--- config.mk ---
export PLATFORM = asap7
export DESIGN_NAME = ram_line_sender_flat
export DESIGN_NICKNAME = d
export VERILOG_FILES = /design/src/rtl/uart_pkg.sv /design/src/rtl/ram_line_sender_if.sv /design/src/rtl/ram_line_sender.sv /design/src/flat_wrapper.sv
export SDC_FILE = /design/constraint.sdc
export NUM_CORES = 1
export LEC_CHECK = 0
export ABC_AREA = 1
export BUFFER_PORTS_ARGS = -buffer_cell BUFx2_ASAP7_75t_R
export CORE_MARGIN = 2
export CORE_UTILIZATION = 55
export CORNER = TC
export DETAILED_ROUTE_END_ITERATION = 7
export GPL_ROUTABILITY_DRIVEN = 0
export PLACE_DENSITY_LB_ADDON = 0.05
export SLEW_MARGIN = 5
export SYNTH_ARGS = -nofsm -noshare
export SYNTH_HDL_FRONTEND = slang
export SYNTH_SLANG_ARGS = --single-unit
--- constraint.sdc ---
# times in ps, capacitances in fF
create_clock -name Clock -period 540 [get_ports Clock]
set_input_delay 0 -clock Clock [delete_from_list [all_inputs] [get_ports Clock]]
set_output_delay 0 -clock Clock [all_outputs]
set_load 2 [all_outputs]
--- src/rtl/uart_pkg.sv ---
// ---------------------------------------------------------------------------
// uart_pkg
//   Shared definitions for the UART-facing line sender.
//   - line_state_e : FSM state encoding of ram_line_sender
//   - CHAR_CR/LF   : line terminator characters
//   - TERM_*       : terminator mode selectors for the TERM_MODE parameter
//   - term_entry() : first state after the data characters of a line
// ---------------------------------------------------------------------------
package uart_pkg;

   typedef enum logic [2:0] {
      IDLE    = 3'd0,
      ADDR    = 3'd1,
      LOAD    = 3'd2,
      SEND    = 3'd3,
      TERM_CR = 3'd4,
      TERM_LF = 3'd5,
      DONE    = 3'd6
   } line_state_e;

   localparam logic [7:0] CHAR_CR = 8'h0D;
   localparam logic [7:0] CHAR_LF = 8'h0A;

   localparam int unsigned TERM_NONE    = 0;
   localparam int unsigned TERM_LF_ONLY = 1;
   localparam int unsigned TERM_CRLF    = 2;

   // State that follows the last data character (or an empty line):
   // CR for CR/LF mode, LF for LF-only mode, straight to DONE otherwise.
   function automatic line_state_e term_entry(input int unsigned mode);
      line_state_e st;
      case (mode)
         TERM_CRLF:    st = TERM_CR;
         TERM_LF_ONLY: st = TERM_LF;
         default:      st = DONE;
      endcase
      return st;
   endfunction

endpackage

--- src/rtl/ram_line_sender_if.sv ---
// ---------------------------------------------------------------------------
// ram_line_sender_if
//   Bundles the control, RAM and UART signals of ram_line_sender.
//   Control : Start, Abort, BaseAddress, Length  (to the sender)
//   RAM     : RAMAddress (from sender), RAMData (to sender, 1-cycle latency)
//   UART    : TxFull, UartTick (to sender), TxData, WriteToUart (from sender)
//   Status  : Busy, Done (from sender)
//   master  : the environment driving requests and modelling RAM/UART
//   slave   : the sender itself
// ---------------------------------------------------------------------------
interface ram_line_sender_if #(
   parameter int unsigned ADDR_WIDTH = 6,
   parameter int unsigned DATA_WIDTH = 8
);

   logic                  Start;
   logic                  Abort;
   logic [ADDR_WIDTH-1:0] BaseAddress;
   logic [ADDR_WIDTH-1:0] Length;
   logic [DATA_WIDTH-1:0] RAMData;
   logic                  TxFull;
   logic                  UartTick;
   logic [ADDR_WIDTH-1:0] RAMAddress;
   logic [DATA_WIDTH-1:0] TxData;
   logic                  WriteToUart;
   logic                  Busy;
   logic                  Done;

   modport master (
      output Start, Abort, BaseAddress, Length, RAMData, TxFull, UartTick,
      input  RAMAddress, TxData, WriteToUart, Busy, Done
   );

   modport slave (
      input  Start, Abort, BaseAddress, Length, RAMData, TxFull, UartTick,
      output RAMAddress, TxData, WriteToUart, Busy, Done
   );

endinterface

--- src/rtl/ram_line_sender.sv ---
// ---------------------------------------------------------------------------
// ram_line_sender
//   Reads Length characters from an external synchronous RAM starting at
//   BaseAddress and writes them to a UART FIFO, followed by the terminator
//   selected by TERM_MODE (0 none, 1 LF, 2 CR LF).
//
//   Parameters : ADDR_WIDTH, DATA_WIDTH, TERM_MODE
//   Ports      : Clock   - system clock, rising edge
//                Reset_n - asynchronous active-low reset
//                bus     - ram_line_sender_if.slave (control, RAM, UART,
//                          status signals)
//
//   All outputs are registered. A character is written when the current
//   send state sees UartTick=1, TxFull=0 and no strobe in flight; the
//   strobe appears the following cycle with TxData held stable.
// ---------------------------------------------------------------------------
module ram_line_sender
   import uart_pkg::*;
#(
   parameter int unsigned ADDR_WIDTH = 6,
   parameter int unsigned DATA_WIDTH = 8,
   parameter int unsigned TERM_MODE  = 2
) (
   input  logic              Clock,
   input  logic              Reset_n,
   ram_line_sender_if.slave  bus
);

   line_state_e           state_q,    state_d;
   logic [ADDR_WIDTH-1:0] base_q,     base_d;
   logic [ADDR_WIDTH-1:0] len_q,      len_d;
   logic [ADDR_WIDTH-1:0] count_q,    count_d;
   logic [ADDR_WIDTH-1:0] ram_addr_q, ram_addr_d;
   logic [DATA_WIDTH-1:0] tx_data_q,  tx_data_d;
   logic                  wr_q,       wr_d;
   logic                  busy_q,     busy_d;
   logic                  done_q,     done_d;
   logic                  term_ld_q,  term_ld_d;
   logic                  fire;

   // Blocking fire while a strobe is out keeps strobes two cycles apart.
   assign fire = bus.UartTick & ~bus.TxFull & ~wr_q;

   always_comb begin
      state_d    = state_q;
      base_d     = base_q;
      len_d      = len_q;
      count_d    = count_q;
      ram_addr_d = ram_addr_q;
      tx_data_d  = tx_data_q;
      term_ld_d  = term_ld_q;
      wr_d       = 1'b0;
      done_d     = 1'b0;

      case (state_q)
         IDLE: begin
            if (bus.Start && !bus.Abort) begin
               base_d    = bus.BaseAddress;
               len_d     = bus.Length;
               count_d   = '0;
               term_ld_d = 1'b0;
               if (bus.Length != '0) begin
                  // Address is registered on entry so the RAM sees it for
                  // the whole ADDR cycle and returns data during LOAD.
                  ram_addr_d = bus.BaseAddress;
                  state_d    = ADDR;
               end else begin
                  state_d = term_entry(TERM_MODE);
               end
            end
         end

         ADDR: state_d = LOAD;

         LOAD: begin
            tx_data_d = bus.RAMData;
            state_d   = SEND;
         end

         SEND: begin
            if (fire) begin
               wr_d    = 1'b1;
               count_d = count_q + ADDR_WIDTH'(1);
               if (count_d < len_q) begin
                  ram_addr_d = base_q + count_d;
                  state_d    = ADDR;
               end else begin
                  term_ld_d = 1'b0;
                  state_d   = term_entry(TERM_MODE);
               end
            end
         end

         // Terminator states spend their first cycle loading the constant,
         // which leaves TxData untouched during the previous character's
         // strobe; they may fire from the second cycle on.
         TERM_CR: begin
            if (!term_ld_q) begin
               tx_data_d = DATA_WIDTH'(CHAR_CR);
               term_ld_d = 1'b1;
            end else if (fire) begin
               wr_d      = 1'b1;
               term_ld_d = 1'b0;
               state_d   = TERM_LF;
            end
         end

         TERM_LF: begin
            if (!term_ld_q) begin
               tx_data_d = DATA_WIDTH'(CHAR_LF);
               term_ld_d = 1'b1;
            end else if (fire) begin
               wr_d      = 1'b1;
               term_ld_d = 1'b0;
               state_d   = DONE;
            end
         end

         DONE: begin
            done_d  = 1'b1;
            state_d = IDLE;
         end

         default: state_d = IDLE;
      endcase

      // Abort overrides every transition, including a same-cycle fire.
      if (bus.Abort && (state_q != IDLE)) begin
         state_d = IDLE;
         wr_d    = 1'b0;
         done_d  = 1'b0;
      end

      busy_d = (state_d != IDLE);
   end

   always_ff @(posedge Clock or negedge Reset_n) begin
      if (!Reset_n) begin
         state_q    <= IDLE;
         base_q     <= '0;
         len_q      <= '0;
         count_q    <= '0;
         ram_addr_q <= '0;
         tx_data_q  <= '0;
         wr_q       <= 1'b0;
         busy_q     <= 1'b0;
         done_q     <= 1'b0;
         term_ld_q  <= 1'b0;
      end else begin
         state_q    <= state_d;
         base_q     <= base_d;
         len_q      <= len_d;
         count_q    <= count_d;
         ram_addr_q <= ram_addr_d;
         tx_data_q  <= tx_data_d;
         wr_q       <= wr_d;
         busy_q     <= busy_d;
         done_q     <= done_d;
         term_ld_q  <= term_ld_d;
      end
   end

   assign bus.RAMAddress  = ram_addr_q;
   assign bus.TxData      = tx_data_q;
   assign bus.WriteToUart = wr_q;
   assign bus.Busy        = busy_q;
   assign bus.Done        = done_q;

endmodule

--- src/flat_wrapper.sv ---
// flat-port wrapper written by rule: the top's interface ports become plain ports
module ram_line_sender_flat import uart_pkg::*;
#(
   parameter int unsigned ADDR_WIDTH = 6,
   parameter int unsigned DATA_WIDTH = 8,
   parameter int unsigned TERM_MODE  = 2
)
  (Clock, Reset_n, bus_Start, bus_Abort, bus_BaseAddress, bus_Length, bus_RAMData, bus_TxFull, bus_UartTick, bus_RAMAddress, bus_TxData, bus_WriteToUart, bus_Busy, bus_Done);
  ram_line_sender_if #(.ADDR_WIDTH(ADDR_WIDTH), .DATA_WIDTH(DATA_WIDTH)) bus_i ();
  input  logic Clock;
  input  logic Reset_n;
  input wire logic [$bits(bus_i.Start)-1:0] bus_Start;
  input wire logic [$bits(bus_i.Abort)-1:0] bus_Abort;
  input wire logic [$bits(bus_i.BaseAddress)-1:0] bus_BaseAddress;
  input wire logic [$bits(bus_i.Length)-1:0] bus_Length;
  input wire logic [$bits(bus_i.RAMData)-1:0] bus_RAMData;
  input wire logic [$bits(bus_i.TxFull)-1:0] bus_TxFull;
  input wire logic [$bits(bus_i.UartTick)-1:0] bus_UartTick;
  output wire logic [$bits(bus_i.RAMAddress)-1:0] bus_RAMAddress;
  output wire logic [$bits(bus_i.TxData)-1:0] bus_TxData;
  output wire logic [$bits(bus_i.WriteToUart)-1:0] bus_WriteToUart;
  output wire logic [$bits(bus_i.Busy)-1:0] bus_Busy;
  output wire logic [$bits(bus_i.Done)-1:0] bus_Done;
  assign bus_i.Start = bus_Start;
  assign bus_i.Abort = bus_Abort;
  assign bus_i.BaseAddress = bus_BaseAddress;
  assign bus_i.Length = bus_Length;
  assign bus_i.RAMData = bus_RAMData;
  assign bus_i.TxFull = bus_TxFull;
  assign bus_i.UartTick = bus_UartTick;
  assign bus_RAMAddress = bus_i.RAMAddress;
  assign bus_TxData = bus_i.TxData;
  assign bus_WriteToUart = bus_i.WriteToUart;
  assign bus_Busy = bus_i.Busy;
  assign bus_Done = bus_i.Done;
  ram_line_sender #(.ADDR_WIDTH(ADDR_WIDTH), .DATA_WIDTH(DATA_WIDTH), .TERM_MODE(TERM_MODE)) u_core (.Clock(Clock), .Reset_n(Reset_n), .bus(bus_i));
endmodule
# Yosys cells after proc, flatten, opt, wreduce, memory -nomap -nowiden
# Index checks and enable logic that the tools add are counted.
[op_classes]
n_mux = 33
eq_ne = 13
n_bitwise = 4
add_sub_neg = 2
reduce_logical = 16
n_lt_le_gt_ge = 1
[op_table]
columns = ["operator", "count"]
rows = [
  ["$mux 6", 6],
  ["$mux 3", 9],
  ["$pmux 6 s2", 2],
  ["$pmux 8 s3", 1],
  ["$pmux 3 s6", 1],
  ["$mux 8", 2],
  ["$reduce_bool 3->1", 4],
  ["$mux 1", 10],
  ["$eq 3x3->1 const B", 3],
  ["$ne 2x1->1 const B", 4],
  ["$add 6x1->6 const B", 1],
  ["$add 6x6->6", 1],
  ["$eq 3x2->1 const B", 2],
  ["$lt 6x6->1", 1],
  ["$ne 2x2->1 const B", 3],
  ["$reduce_and 3->1", 2],
  ["$reduce_bool 6->1", 1],
  ["$reduce_and 5->1", 1],
  ["$reduce_and 4->1", 1],
  ["$eq 3x1->1 const B", 1],
  ["$logic_not 3->1", 1],
  ["$pmux 1 s3", 1],
  ["$and 1x1->1", 2],
  ["$logic_and 1x1->1", 2],
  ["6 further kinds", 7],
]
[word_totals]
out_inout_bits = 17
reg_bits = 39
word_cells = 79
input_bits = 26

# Longest topological paths before layout
# Gate-level depths: netlist (run 1).
[depth]
ltp_word = 8
depth_mapped = 14
ltp_nobuf = 14

# Worst setup path before layout (run 1)
# OpenSTA, ideal clock, no wires.
[synth_path]
kind = "register -> register"
startpoint = "register u_core.count_q[0]"
endpoint = "register u_core.ram_addr_q[5], in the netlist u_core.bus.RAMAddress[5]"
required_ps = 531.5
arrival_ps = 391.5
path_stages_with_launch = 15
setup_time_ps = 8.5
path_buffers = 0
setup_slack_ps = 140.0
period_less_slack_ps = 400.0
cell_sequence = "DFFASRHQNx1 INVx1 NOR2x1 FAx1 INVx1 FAx1 INVx1 FAx1 INVx1 FAx1 XOR2x2 OR3x1 AO22x1 NAND2x1 OAI21x1"
[synth_between]
elab_chain_len = 5
word_cells_on_any_way = 8
classes_between = "2 x add/sub; 1 x order compare; 1 x eq/ne; 3 x mux; 1 x reduce/logical"
[synth_lines]
columns = ["item", "line_no", "rtl"]
rows = [
  ["from (decl)", "ram_line_sender.sv:32", "logic [ADDR_WIDTH-1:0] count_q, count_d;"],
  ["from (signal assigned)", "ram_line_sender.sv:153", "count_q <= count_d;"],
  ["$add 6x1->6 *", "ram_line_sender.sv:83", "count_d = count_q + ADDR_WIDTH'(1);"],
  ["$add 6x6->6", "ram_line_sender.sv:85", "ram_addr_d = base_q + count_d;"],
  ["$mux 6", "ram_line_sender.sv:84", "if (count_d < len_q) begin"],
  ["$mux 6", "ram_line_sender.sv:81", "if (fire) begin"],
  ["$pmux 6 s2", "ram_line_sender.sv:55", "case (state_q)"],
  ["to (signal assigned)", "ram_line_sender.sv:154", "ram_addr_q <= ram_addr_d;"],
  ["to (decl)", "ram_line_sender.sv:33", "logic [ADDR_WIDTH-1:0] ram_addr_q, ram_addr_d;"],
]
# Every way passes the cells marked *; elsewhere a longest branch is shown, timed or not. The select of a mux whose other input is x is not followed.
# A chain may end at the register's enable or synchronous reset.

# Worst setup path after layout (run 1)
# Same ends and word-level chain as after synthesis.

==> results of run 1 <==
power by group through the flow:
stage	Clock, W	Combinational, W	Sequential [W]
CTS	0.0000483	0.000231	0.000150
floorplan	0	0.000175	0.000149
detailed placement	0	0.000209	0.000152
finish	0.0000470	0.000232	0.000149
global placement	0	0.000207	0.000152
global route	0.0000503	0.000245	0.000152
path summary, 6_finish.rpt:
path                                                   endpoint                                 start  slack, ps  cells after the start
setup / recovery           u_core.bus.RAMAddress[5]$_DFFE_PN0P_         u_core.count_q[0]$_DFFE_PN0P_        111                     14
hold / removal             u_core.bus.RAMAddress[3]$_DFFE_PN0P_                               Reset_n         -1                      3
setup reg to reg           u_core.bus.RAMAddress[5]$_DFFE_PN0P_         u_core.count_q[0]$_DFFE_PN0P_        111                     14
hold reg to reg            u_core.bus.RAMAddress[2]$_DFFE_PN0P_  u_core.bus.RAMAddress[2]$_DFFE_PN0P_         55                      1
max in group asynchronous           u_core.len_q[2]$_DFFE_PN0P_                               Reset_n        491                      3
min in group Clock         u_core.bus.RAMAddress[0]$_DFFE_PN0P_                    bus_BaseAddress[0]          3                      5
cells in the mapped netlist (all sizes together):
cell,instances
AND2,18
AND3,8
AND4,1
AND5,1
AO21,27
AO22,1
AO32,9
AOI21,7
AOI211,1
AOI22,1
BUF,5
DFFASRHQN,39
FA,4
INV,60
MAJ,2
NAND2,18
NAND3,1
NOR2,24
NOR3,1
OA21,1
OA211,2
OAI21,16
OR2,1
OR3,3
TIEHI,1
XNOR2,1
XOR2,4
metrics by stage:
step,instances,hold slack (ps),total power [W],setup slack [ps]
finish,454,-1.29,0.000428,111
global route,454,0.529,0.000447,93.0
CTS,454,0.0254,0.000429,109
detailed placement,389,23.8,0.000361,117
global placement,389,24.2,0.000359,127
floorplan,295,-21.2,0.000323,140
critical path, stage by stage (launching register included):
cell and delay (ps):
DFFASRHQNx1 87, INVx1 38, NOR2x1 22, FAx1 25
INVx1 18, FAx1 23, INVx1 17, FAx1 22
INVx1 20, FAx1 30, XOR2x2 34, OR3x1 29
AO22x1 27, NAND2x1 16, OAI21x1 15
sequential cells by signal, summed over array words and instances, names as in the netlist, 3 cells and up:
register / count
u_core.len_q: 6
u_core.bus.TxData: 8
u_core.state_q: 3
u_core.bus.RAMAddress: 6
u_core.count_q: 6
u_core.base_q: 6
logic make-up after synthesis:
| group | count (synthesis) | synth area share [%] |
|---|---|---|
| AOI/OAI and AO/OA | 65 | 20.2 |
| xor gates and xnor gates | 5 | 2.35 |
| adders and majority gates | 6 | 3.17 |
| buffers and inverters | 65 | 9.46 |
| DFF | 39 | 43.4 |
| other | 1 | 0.128 |
| and+or+nand+nor | 76 | 21.3 |
layer usage:
metal  up-vias  global-route usage (%)
M5           0                    2.49
M3         164                    13.1
M6           0                       0
M7           -                       0
M1        1045                       -
M4          31                    1.82
M2        1415                    13.9
cell type report:
class / count / area (um2)
Tap cell: 56 / 1.63
Timing Repair Buffer: 100 / 7.30
Fill cell: 316 / 14.0
Clock buffer: 8 / 0.714
Sequential cell: 39 / 14.8
Inverter: 60 / 2.62
Multi-Input combinational cell: 152 / 16.0
Tie cell: 39 / 1.71
==> flow_summary.yaml, run 1 <==
power_and_ir_drop:
  comb_power_share_pct: 54.1
  clock_power_share_pct: 11.0
  powerDensity_nw_per_um2: 9560
  swShare_pct: 40.1
  irDropWorstVdd_uv: 1810
  p_seq_share_pct: 34.9
  p_leak_nw: 30.4
  p_sw_w: 0.000171
  p_int_w: 0.000257
timing:
  setup_viol: 0
  whs_ps: -1.29
  timing.final.crit_period_ps: 429
  tightestPinTransition_ps: 180
  finalHoldViolations: 1
  fin_setup_tns_ps: 0
  slew_violations: 0
  rsz0062_at_grt: "false"
  finClkSkew_ps: 5.29
  maxSlewHeadroom_pct: 43.6
  fmax_mhz: 2330
  period_share_pct: 79.5
setup_path:
  start_kind: "flop"
  path_class: "reg2reg"
  arrival_ps: 476
  critPathMaxFanout: 5
  crit_path_end_kind: "flop"
  crit_required_ps: 587
cells_and_area:
  final_cell_area_um2: 44.8
  post_route_cells_drive_above_1_share_pct: 36.4
  layout_common_cells: "BUFx2, INVx1, DFFASRHQNx1, TIEHIx1, AO21x1"
  final_common_cell: "BUFx2"
  antenna-diode-count: 0
  finalNetCount: 427
  post-route-util_pct: 76.2
  syn_to_final_growth_pct: 31.5
logic_synthesis:
  synth_top_area_share_pct: 43.4
  syn_avg_cell_area_um2: 0.133
  yosysTopAreaCell: "DFFASRHQNx1"
  ys_types: 32
  ys_seq_area_share_pct: 43.4
  ys_top_cells_by_area: "DFFASRHQNx1, INVx1, AO21x1, OAI21x1, NOR2x1"
  synth_warnings: 1
  ys_ff_latch: 39
  netlist_area_um2: 34.1
  postSynthCellCount: 257
floorplan:
  die_y_um: 11.9
  rows: 28
  io_pins: 43
  die_w_um: 11.9
  die_area_um2: 141
  core_area_um2: 58.8
  initial_core_util_pct: 58.0
route:
  dr.pass1.iters: 4
  wl_per_cell_um: 1.53
  drc_errors: 0
  vias_per_cell: 5.85
  m3WireLength_um: 339
  initialDrtViolationCount: 113
  postRouteWirelength_um: 696
  m2Wirelength_um: 251
  top_layer: "M5"
  vias: 2655
  ant_nets: 0
  dr_wl_m4_um: 71
placed_design:
  place_hpwl_um: 515
  io_buffer_count: 42
  placed_cell_area_um2: 39.9
clock_tree:
  cts_buffers: 5
  cts.sinks: 39
  cts_setup_buffers: 0
  clock_path_buffers: 2
  cts_tree: "done"
  clock_latency_ps: 52
  cts_root_buf: "BUFx2"
  cts_resized: 0
  path_clk_slew_ps: 35
  ctsHoldBuffers: 57
  htree_levels: 2
hold_path:
  hp-class: "in2async"
flow_run:
  maxCapViolCount: 0
grt:
  gr-total-overflow: 0
  grt_max_degree: 40
  grtUsageTotal_pct: 6.44
  grt_pass1_vias: 2524
  grt_pass1_wl_mm: 1.17
status:
  outcome: "finished with violations"
  violations: "hold timing"
(Power assumes the default switching activity.)
==> run 2, diff against run 1 <==
--- a/config.mk
+++ b/config.mk
@@ -5,7 +5,7 @@
 export SDC_FILE = /design/constraint.sdc
 export NUM_CORES = 1
 export LEC_CHECK = 0
-export ABC_AREA = 1
+export ABC_AREA = 0
 export BUFFER_PORTS_ARGS = -buffer_cell BUFx2_ASAP7_75t_R
 export CORE_MARGIN = 2
 export CORE_UTILIZATION = 55
==> constraint.sdc (replaced) <==
# times in ps, capacitances in fF
create_clock -name Clock -period 410 [get_ports Clock]
set_input_delay 0 -clock Clock [delete_from_list [all_inputs] [get_ports Clock]]
set_output_delay 0 -clock Clock [all_outputs]
set_load 2 [all_outputs]
==> flow_summary.yaml, run 2 <==
status:
  outcome: "finished with violations"
  violations: "setup timing"
grt:
  gr-total-overflow: 0
  grt_pass1_vias: 2990
  grt_max_degree: 40
  grt_pass1_wl_mm: 1.40
  grtUsageTotal_pct: 6.92
route:
  vias_per_cell: 6.39
  vias: 3132
  m3WireLength_um: 429
  top_layer: "M5"
  wl_per_cell_um: 1.73
  drc_errors: 0
  initialDrtViolationCount: 134
  dr.pass1.iters: 4
  ant_nets: 0
  dr_wl_m4_um: 96
  m2Wirelength_um: 292
  postRouteWirelength_um: 849
placed_design:
  placed_cell_area_um2: 44.7
  place_hpwl_um: 607
  io_buffer_count: 42
  placed_cells: 427
clock_tree:
  cts_tree: "done"
  clock_latency_ps: 53
  path_clk_slew_ps: 36
  cts_root_buf: "BUFx2"
  cts_setup_buffers: 0
  clock_path_buffers: 2
  htree_levels: 2
  cts.sinks: 39
  cts_buffers: 5
timing:
  fmax_mhz: 2240
  rsz0062_at_grt: "true"
  maxSlewHeadroom_pct: 46.0
  setup_viol: 1
  timing.final.crit_period_ps: 446
  period_share_pct: 109
  finalHoldViolations: 0
  finClkSkew_ps: 4.98
  timing.final.ws_setup_ps: -35.6
  slew_violations: 0
  tightestPinTransition_ps: 173
setup_path:
  slowest_stage: "DFFASRHQNx1"
  cp_slowest_stage_delay_ps: 86
  arrival_ps: 498
  path_common_cell: "FAx1"
  path_cells: "XOR2x2 -> FAx1 -> INVx1 -> FAx1 -> INVx1 -> FAx1 -> INVx1 -> FAx1 -> XOR2x2 -> XNOR2x2 -> XNOR2x2 -> AO21x1 -> OR4x1 -> AND3x1"
  crit_path_end_kind: "flop"
  crit_required_ps: 462
  start_kind: "flop"
  path_class: "reg2reg"
  critPathMaxFanout: 7
cells_and_area:
  fin_cells: 490
  layout_common_cells: "BUFx2, INVx1, DFFASRHQNx1, TIEHIx1"
  syn_to_final_growth_pct: 29.5
  final_common_cell: "BUFx2"
  final_cell_area_um2: 49.5
  post_route_cells_drive_above_1_share_pct: 42.8
  finalNetCount: 459
  antenna-diode-count: 0
  largest_reg_flops: 8
logic_synthesis:
  synthArstFlopShare_pct: 100
  synth_top_area_share_pct: 38.7
  syn_avg_cell_area_um2: 0.134
  synth_xor_xnor_area_share_pct: 3.36
  synthSimpleGateAreaFrac_pct: 22.2
  synth_most_common_cell: "INVx1"
  ys_seq_area_share_pct: 38.7
  netlist_area_um2: 38.2
  yosysTopAreaCell: "DFFASRHQNx1"
  ys_top_cells_by_area: "DFFASRHQNx1, AND2x2, AO21x1, INVx1, AND3x1"
  synth_common_cells: "INVx1, DFFASRHQNx1, AND2x2, AO21x1"
  ys_types: 34
  synthFlopType: "DFFASRHQNx1"
  synth_compound_area_share_pct: 24.4
  postSynthCellCount: 286
  synthAdderAreaFrac_pct: 2.14
  synth_warnings: 1
  synth_comb_area_leader: "compound AO/OA/AOI/OAI gates"
  ys_ff_latch: 39
power_and_ir_drop:
  p_leak_nw: 36.9
  powerDensity_nw_per_um2: 12400
  irDropWorstVdd_uv: 2640
flow_run:
  maxCapViolCount: 0
hold_path:
  hp-class: "in2async"
floorplan:
  core_area_um2: 66.9
  initial_core_util_pct: 57.1
  rows: 30
  die_area_um2: 152
  die_w_um: 12.3
  io_pins: 43
  die_y_um: 12.3
[run 2: cell count changes in the layout (fill, tap and decap cells not counted), sizes merged, moves of 4 or more]
cell	change
NOR2	-14
OR4	+10
AOI221	+6
OAI21	-9
OA21	+10
AND2	+11
BUF	+15
NAND2	-4
AND3	+7
OA211	+6
INV	-17
OR3	+4
[run 2: cell type report]
type                       instances  area [um2]
inverter                          43        1.88
fill                             377        17.5
tap                               60        1.75
timing repair buffer             115        8.65
sequential                        39        14.8
clock buffer                       8       0.787
multi-input combinational        186        19.9
tie                               39        1.71
[run 2: through the flow]
| step | power [W] | util, % | setup slack (ps) | hold slack (ps) | TNS [ps] |
|---|---|---|---|---|---|
| after floorplan | 0.000471 | - | -21.2 | -21.2 | -21.2 |
| after global placement | 0.000521 | 66.7 | -26.1 | 24.7 | -26.1 |
| after detailed placement | 0.000524 | 66.7 | -33.1 | 24.6 | -33.1 |
| after CTS | 0.000614 | 73.7 | -36.1 | 0.507 | -36.1 |
| after global routing | 0.000637 | 73.9 | -56.6 | 6.62 | -56.6 |
| final | 0.000612 | 73.9 | -35.6 | 2.69 | -35.6 |
[run 2: timing repair]
item / 4_1_cts / 5_1_grt
hold buffers: 53 / 2
gates resized for setup: 0 / 0
hold endpoints to repair: 69 / 2
setup endpoints to repair: 1 / 1
[run 2: logic make-up (layout without fill, tap and decap cells)]
group	after synthesis	count (layout)
AND/OR/NAND/NOR	92	92
AO/OA/AOI/OAI	82	82
buffers and inverters	60	166
flip-flops	39	39
XOR/XNOR	8	8
adder cells (fa/ha/maj)	4	4
other	1	39
[run 2: worst paths after layout]
kind	startpoint	to	slack, ps	cells past startpoint
min in group Clock	bus_BaseAddress[1]	u_core.bus.RAMAddress[1]$_DFFE_PN0P_	8	5
max reg2reg	u_core.count_q[0]$_DFFE_PN0P_	u_core.bus.RAMAddress[5]$_DFFE_PN0P_	-36	14
min reg2reg	u_core.bus.TxData[2]$_DFFE_PN0P_	u_core.bus.TxData[2]$_DFFE_PN0P_	56	1
max in group asynchronous	Reset_n	u_core.bus.TxData[2]$_DFFE_PN0P_	366	3
min	Reset_n	u_core.bus.RAMAddress[3]$_DFFE_PN0P_	3	3
max	u_core.count_q[0]$_DFFE_PN0P_	u_core.bus.RAMAddress[5]$_DFFE_PN0P_	-36	14
[run 2: critical path: cells and delay by family, from the launching register on]
kind                       cells  cell delay [ps]
and+or+nand+nor                2               50
buffers and inverters          3               54
DFF                            1               86
xor gates and xnor gates       4              139
adders and majority gates      4               94
AOI/OAI and AO/OA              1               21
[run 2: layer usage]
metal  vias up  global-route usage (%)
M2        1685                    14.6
M1        1209                       -
M4          30                    2.18
M7           -                       0
M6           0                       0
M5           0                    2.00
M3         208                    14.7
[run 2: report_power, final]
group,internal [W],switching (W),total (W)
registers,0.000165,0.0000377,0.000203
clock network,0.0000311,0.0000354,0.0000665
logic,0.000176,0.000167,0.000343
total,0.000372,0.000240,0.000612
==> run 3, diff against run 2 <==
--- a/config.mk
+++ b/config.mk
@@ -7,12 +7,14 @@
 export LEC_CHECK = 0
 export ABC_AREA = 0
 export BUFFER_PORTS_ARGS = -buffer_cell BUFx2_ASAP7_75t_R
+export CELL_PAD_IN_SITES_DETAIL_PLACEMENT = 0
+export CELL_PAD_IN_SITES_GLOBAL_PLACEMENT = 1
 export CORE_MARGIN = 2
-export CORE_UTILIZATION = 55
+export CORE_UTILIZATION = 46
 export CORNER = TC
 export DETAILED_ROUTE_END_ITERATION = 7
 export GPL_ROUTABILITY_DRIVEN = 0
-export PLACE_DENSITY_LB_ADDON = 0.05
+export PLACE_DENSITY = 0.86
 export SLEW_MARGIN = 5
 export SYNTH_ARGS = -nofsm -noshare
 export SYNTH_HDL_FRONTEND = slang
==> flow_summary.yaml, run 3 (synthesis gave the netlist of run 2 again) <==
status:
  outcome: "finished with violations"
  violations: "setup timing"
floorplan:
  core_area_um2: 80.4
  die_w_um: 13.1
  die_y_um: 13.1
  rows: 33
  initial_core_util_pct: 47.5
  io_pins: 43
  die_area_um2: 172
route:
  initialDrtViolationCount: 73
  wl_per_cell_um: 1.78
  vias_per_cell: 6.34
  postRouteWirelength_um: 881
  drc_errors: 0
  dr.pass1.iters: 3
  ant_nets: 0
  vias: 3143
grt:
  grt_max_degree: 40
  gr-total-overflow: 0
  grt_pass1_wl_mm: 1.42
  grtUsageTotal_pct: 6.04
  grt_pass1_vias: 2955
timing:
  rsz0062_at_grt: "true"
  tightestPinTransition_ps: 179
  timing.final.crit_period_ps: 436
  fmax_mhz: 2290
  setup_viol: 1
  finClkSkew_ps: 7.13
  maxSlewHeadroom_pct: 43.9
  period_share_pct: 106
  finalHoldViolations: 0
  timing.final.ws_setup_ps: -25.9
  slew_violations: 0
  fin_setup_tns_ps: -25.9
placed_design:
  io_buffer_count: 42
  pre_cts_ws_ps: -27.4
  place_hpwl_um: 615
cells_and_area:
  final_common_cell: "BUFx2"
  antenna-diode-count: 0
  layout_common_cells: "BUFx2, INVx1, DFFASRHQNx1, TIEHIx1"
  finalNetCount: 459
  syn_to_final_growth_pct: 30.5
  post_route_cells_drive_above_1_share_pct: 42.8
  largest_reg_flops: 8
setup_path:
  regToRegSetupSlack_ps: -26
  cp_slowest_stage_delay_ps: 80
  arrival_ps: 489
  crit_path_end_kind: "flop"
  critical-path-top-delay-family: "XOR/XNOR gates"
  r2r-start: "u_core.count_q[0]$_DFFE_PN0P_"
  crit_start: "u_core.count_q[0]$_DFFE_PN0P_"
  critPathMaxFanout: 5
  path_cells: "XOR2x2 -> FAx1 -> INVx1 -> FAx1 -> INVx1 -> FAx1 -> INVx1 -> FAx1 -> XOR2x2 -> XNOR2x2 -> XNOR2x2 -> AO21x1 -> OR4x1 -> AND3x1"
  endpoint: "u_core.bus.RAMAddress[5]$_DFFE_PN0P_"
  crit_required_ps: 463
  start_kind: "flop"
  path_depth: 14
  slowest_stage: "DFFASRHQNx1"
  path_class: "reg2reg"
  timing.rr.end: "u_core.bus.RAMAddress[5]$_DFFE_PN0P_"
  cp_num_buf_inv: 3
  path_common_cell: "FAx1"
  ff2ff_path_depth: 14
power_and_ir_drop:
  p_int_w: 0.000383
  comb_power_share_pct: 54.6
  p_seq_share_pct: 32.4
  swShare_pct: 39.1
  powerDensity_nw_per_um2: 12600
  p_leak_nw: 37.3
  clock_power_share_pct: 12.9
  p_sw_w: 0.000246
  irDropWorstVdd_uv: 2840
  total_power_w: 0.000629
clock_tree:
  cts_root_buf: "BUFx2"
  cts.sinks: 39
  cts_resized: 0
  cts_tree: "done"
  path_clk_slew_ps: 41
  htree_levels: 2
  cts_buffers: 5
  clock_latency_ps: 57
  clock_path_buffers: 2
flow_run:
  maxCapViolCount: 0
hold_path:
  hp-class: "in2async"
==> run 3: cell types whose count changed in the layout (fill, tap and decap cells not counted) <==
cell     previous run  this run
BUFx10              0         3
BUFx3              18        17
OA211x2             8         9
BUFx8               2         0
BUFx2             103       102
==> run 3: what timing repair did <==
action,in CTS,in global routing
endpoints found under the hold margin,70,0
setup buffers,1,2
hold buffers,55,0
cloned,0,1
pin swaps,0,5
endpoints found under the setup margin,1,6
==> run 3: layout make-up <==
type / count / area, um2
tie cells: 39 / 1.71
well taps: 66 / 1.92
repair buffers: 114 / 8.56
clock buffers: 8 / 0.977
multi-input cells: 187 / 20.0
fillers: 470 / 30.5
inverters: 43 / 1.88
flip-flops and latches: 39 / 14.8
==> run 3: power by group through the flow <==
stage	Sequential (W)	Combinational (W)	Clock, W
after floorplan	0.000196	0.000275	0
after global placement	0.000207	0.000310	0
after detailed placement	0.000208	0.000313	0
after CTS	0.000204	0.000340	0.0000823
after global routing	0.000208	0.000362	0.0000850
final	0.000204	0.000344	0.0000814
==> run 3: per-stage QoR <==
step | std cells | hold WS, ps | instance area (um2) | util, %
CTS | 495 | 3.20 | 49.7 | 61.9
floorplan | 324 | -21.2 | 39.9 | -
finish | 496 | 1.67 | 49.8 | 62.0
global placement | 431 | 24.2 | 44.7 | 55.6
detailed placement | 431 | 24.2 | 44.7 | 55.6
global route | 496 | 4.29 | 49.8 | 62.0
==> run 3: worst min-delay path by stage <==
stage,cells past startpoint,startpoint,slack (ps),end
floorplan,0,Reset_n,-21,u_core.base_q[0]$_DFFE_PN0P_
global placement,2,bus_Abort,24,u_core.state_q[1]$_DFF_PN0_
detailed placement,3,bus_RAMData[3],24,u_core.bus.TxData[3]$_DFFE_PN0P_
CTS,3,Reset_n,3,u_core.bus.TxData[6]$_DFFE_PN0P_
global route,5,bus_Abort,4,u_core.state_q[1]$_DFF_PN0_
finish,3,Reset_n,2,u_core.bus.TxData[6]$_DFFE_PN0P_
==> run 3: metal layers <==
metal | wire, um | GRT usage [%]
M3 | 437 | 12.4
M6 | 0 | 0
M5 | 25 | 1.47
M4 | 75 | 1.82
M2 | 342 | 13.5
M7 | 0 | 0
==> run 3: tightest hold or removal path: stages <==
cell,delay [ps]
BUFx2,13
BUFx2,16
BUFx2,75
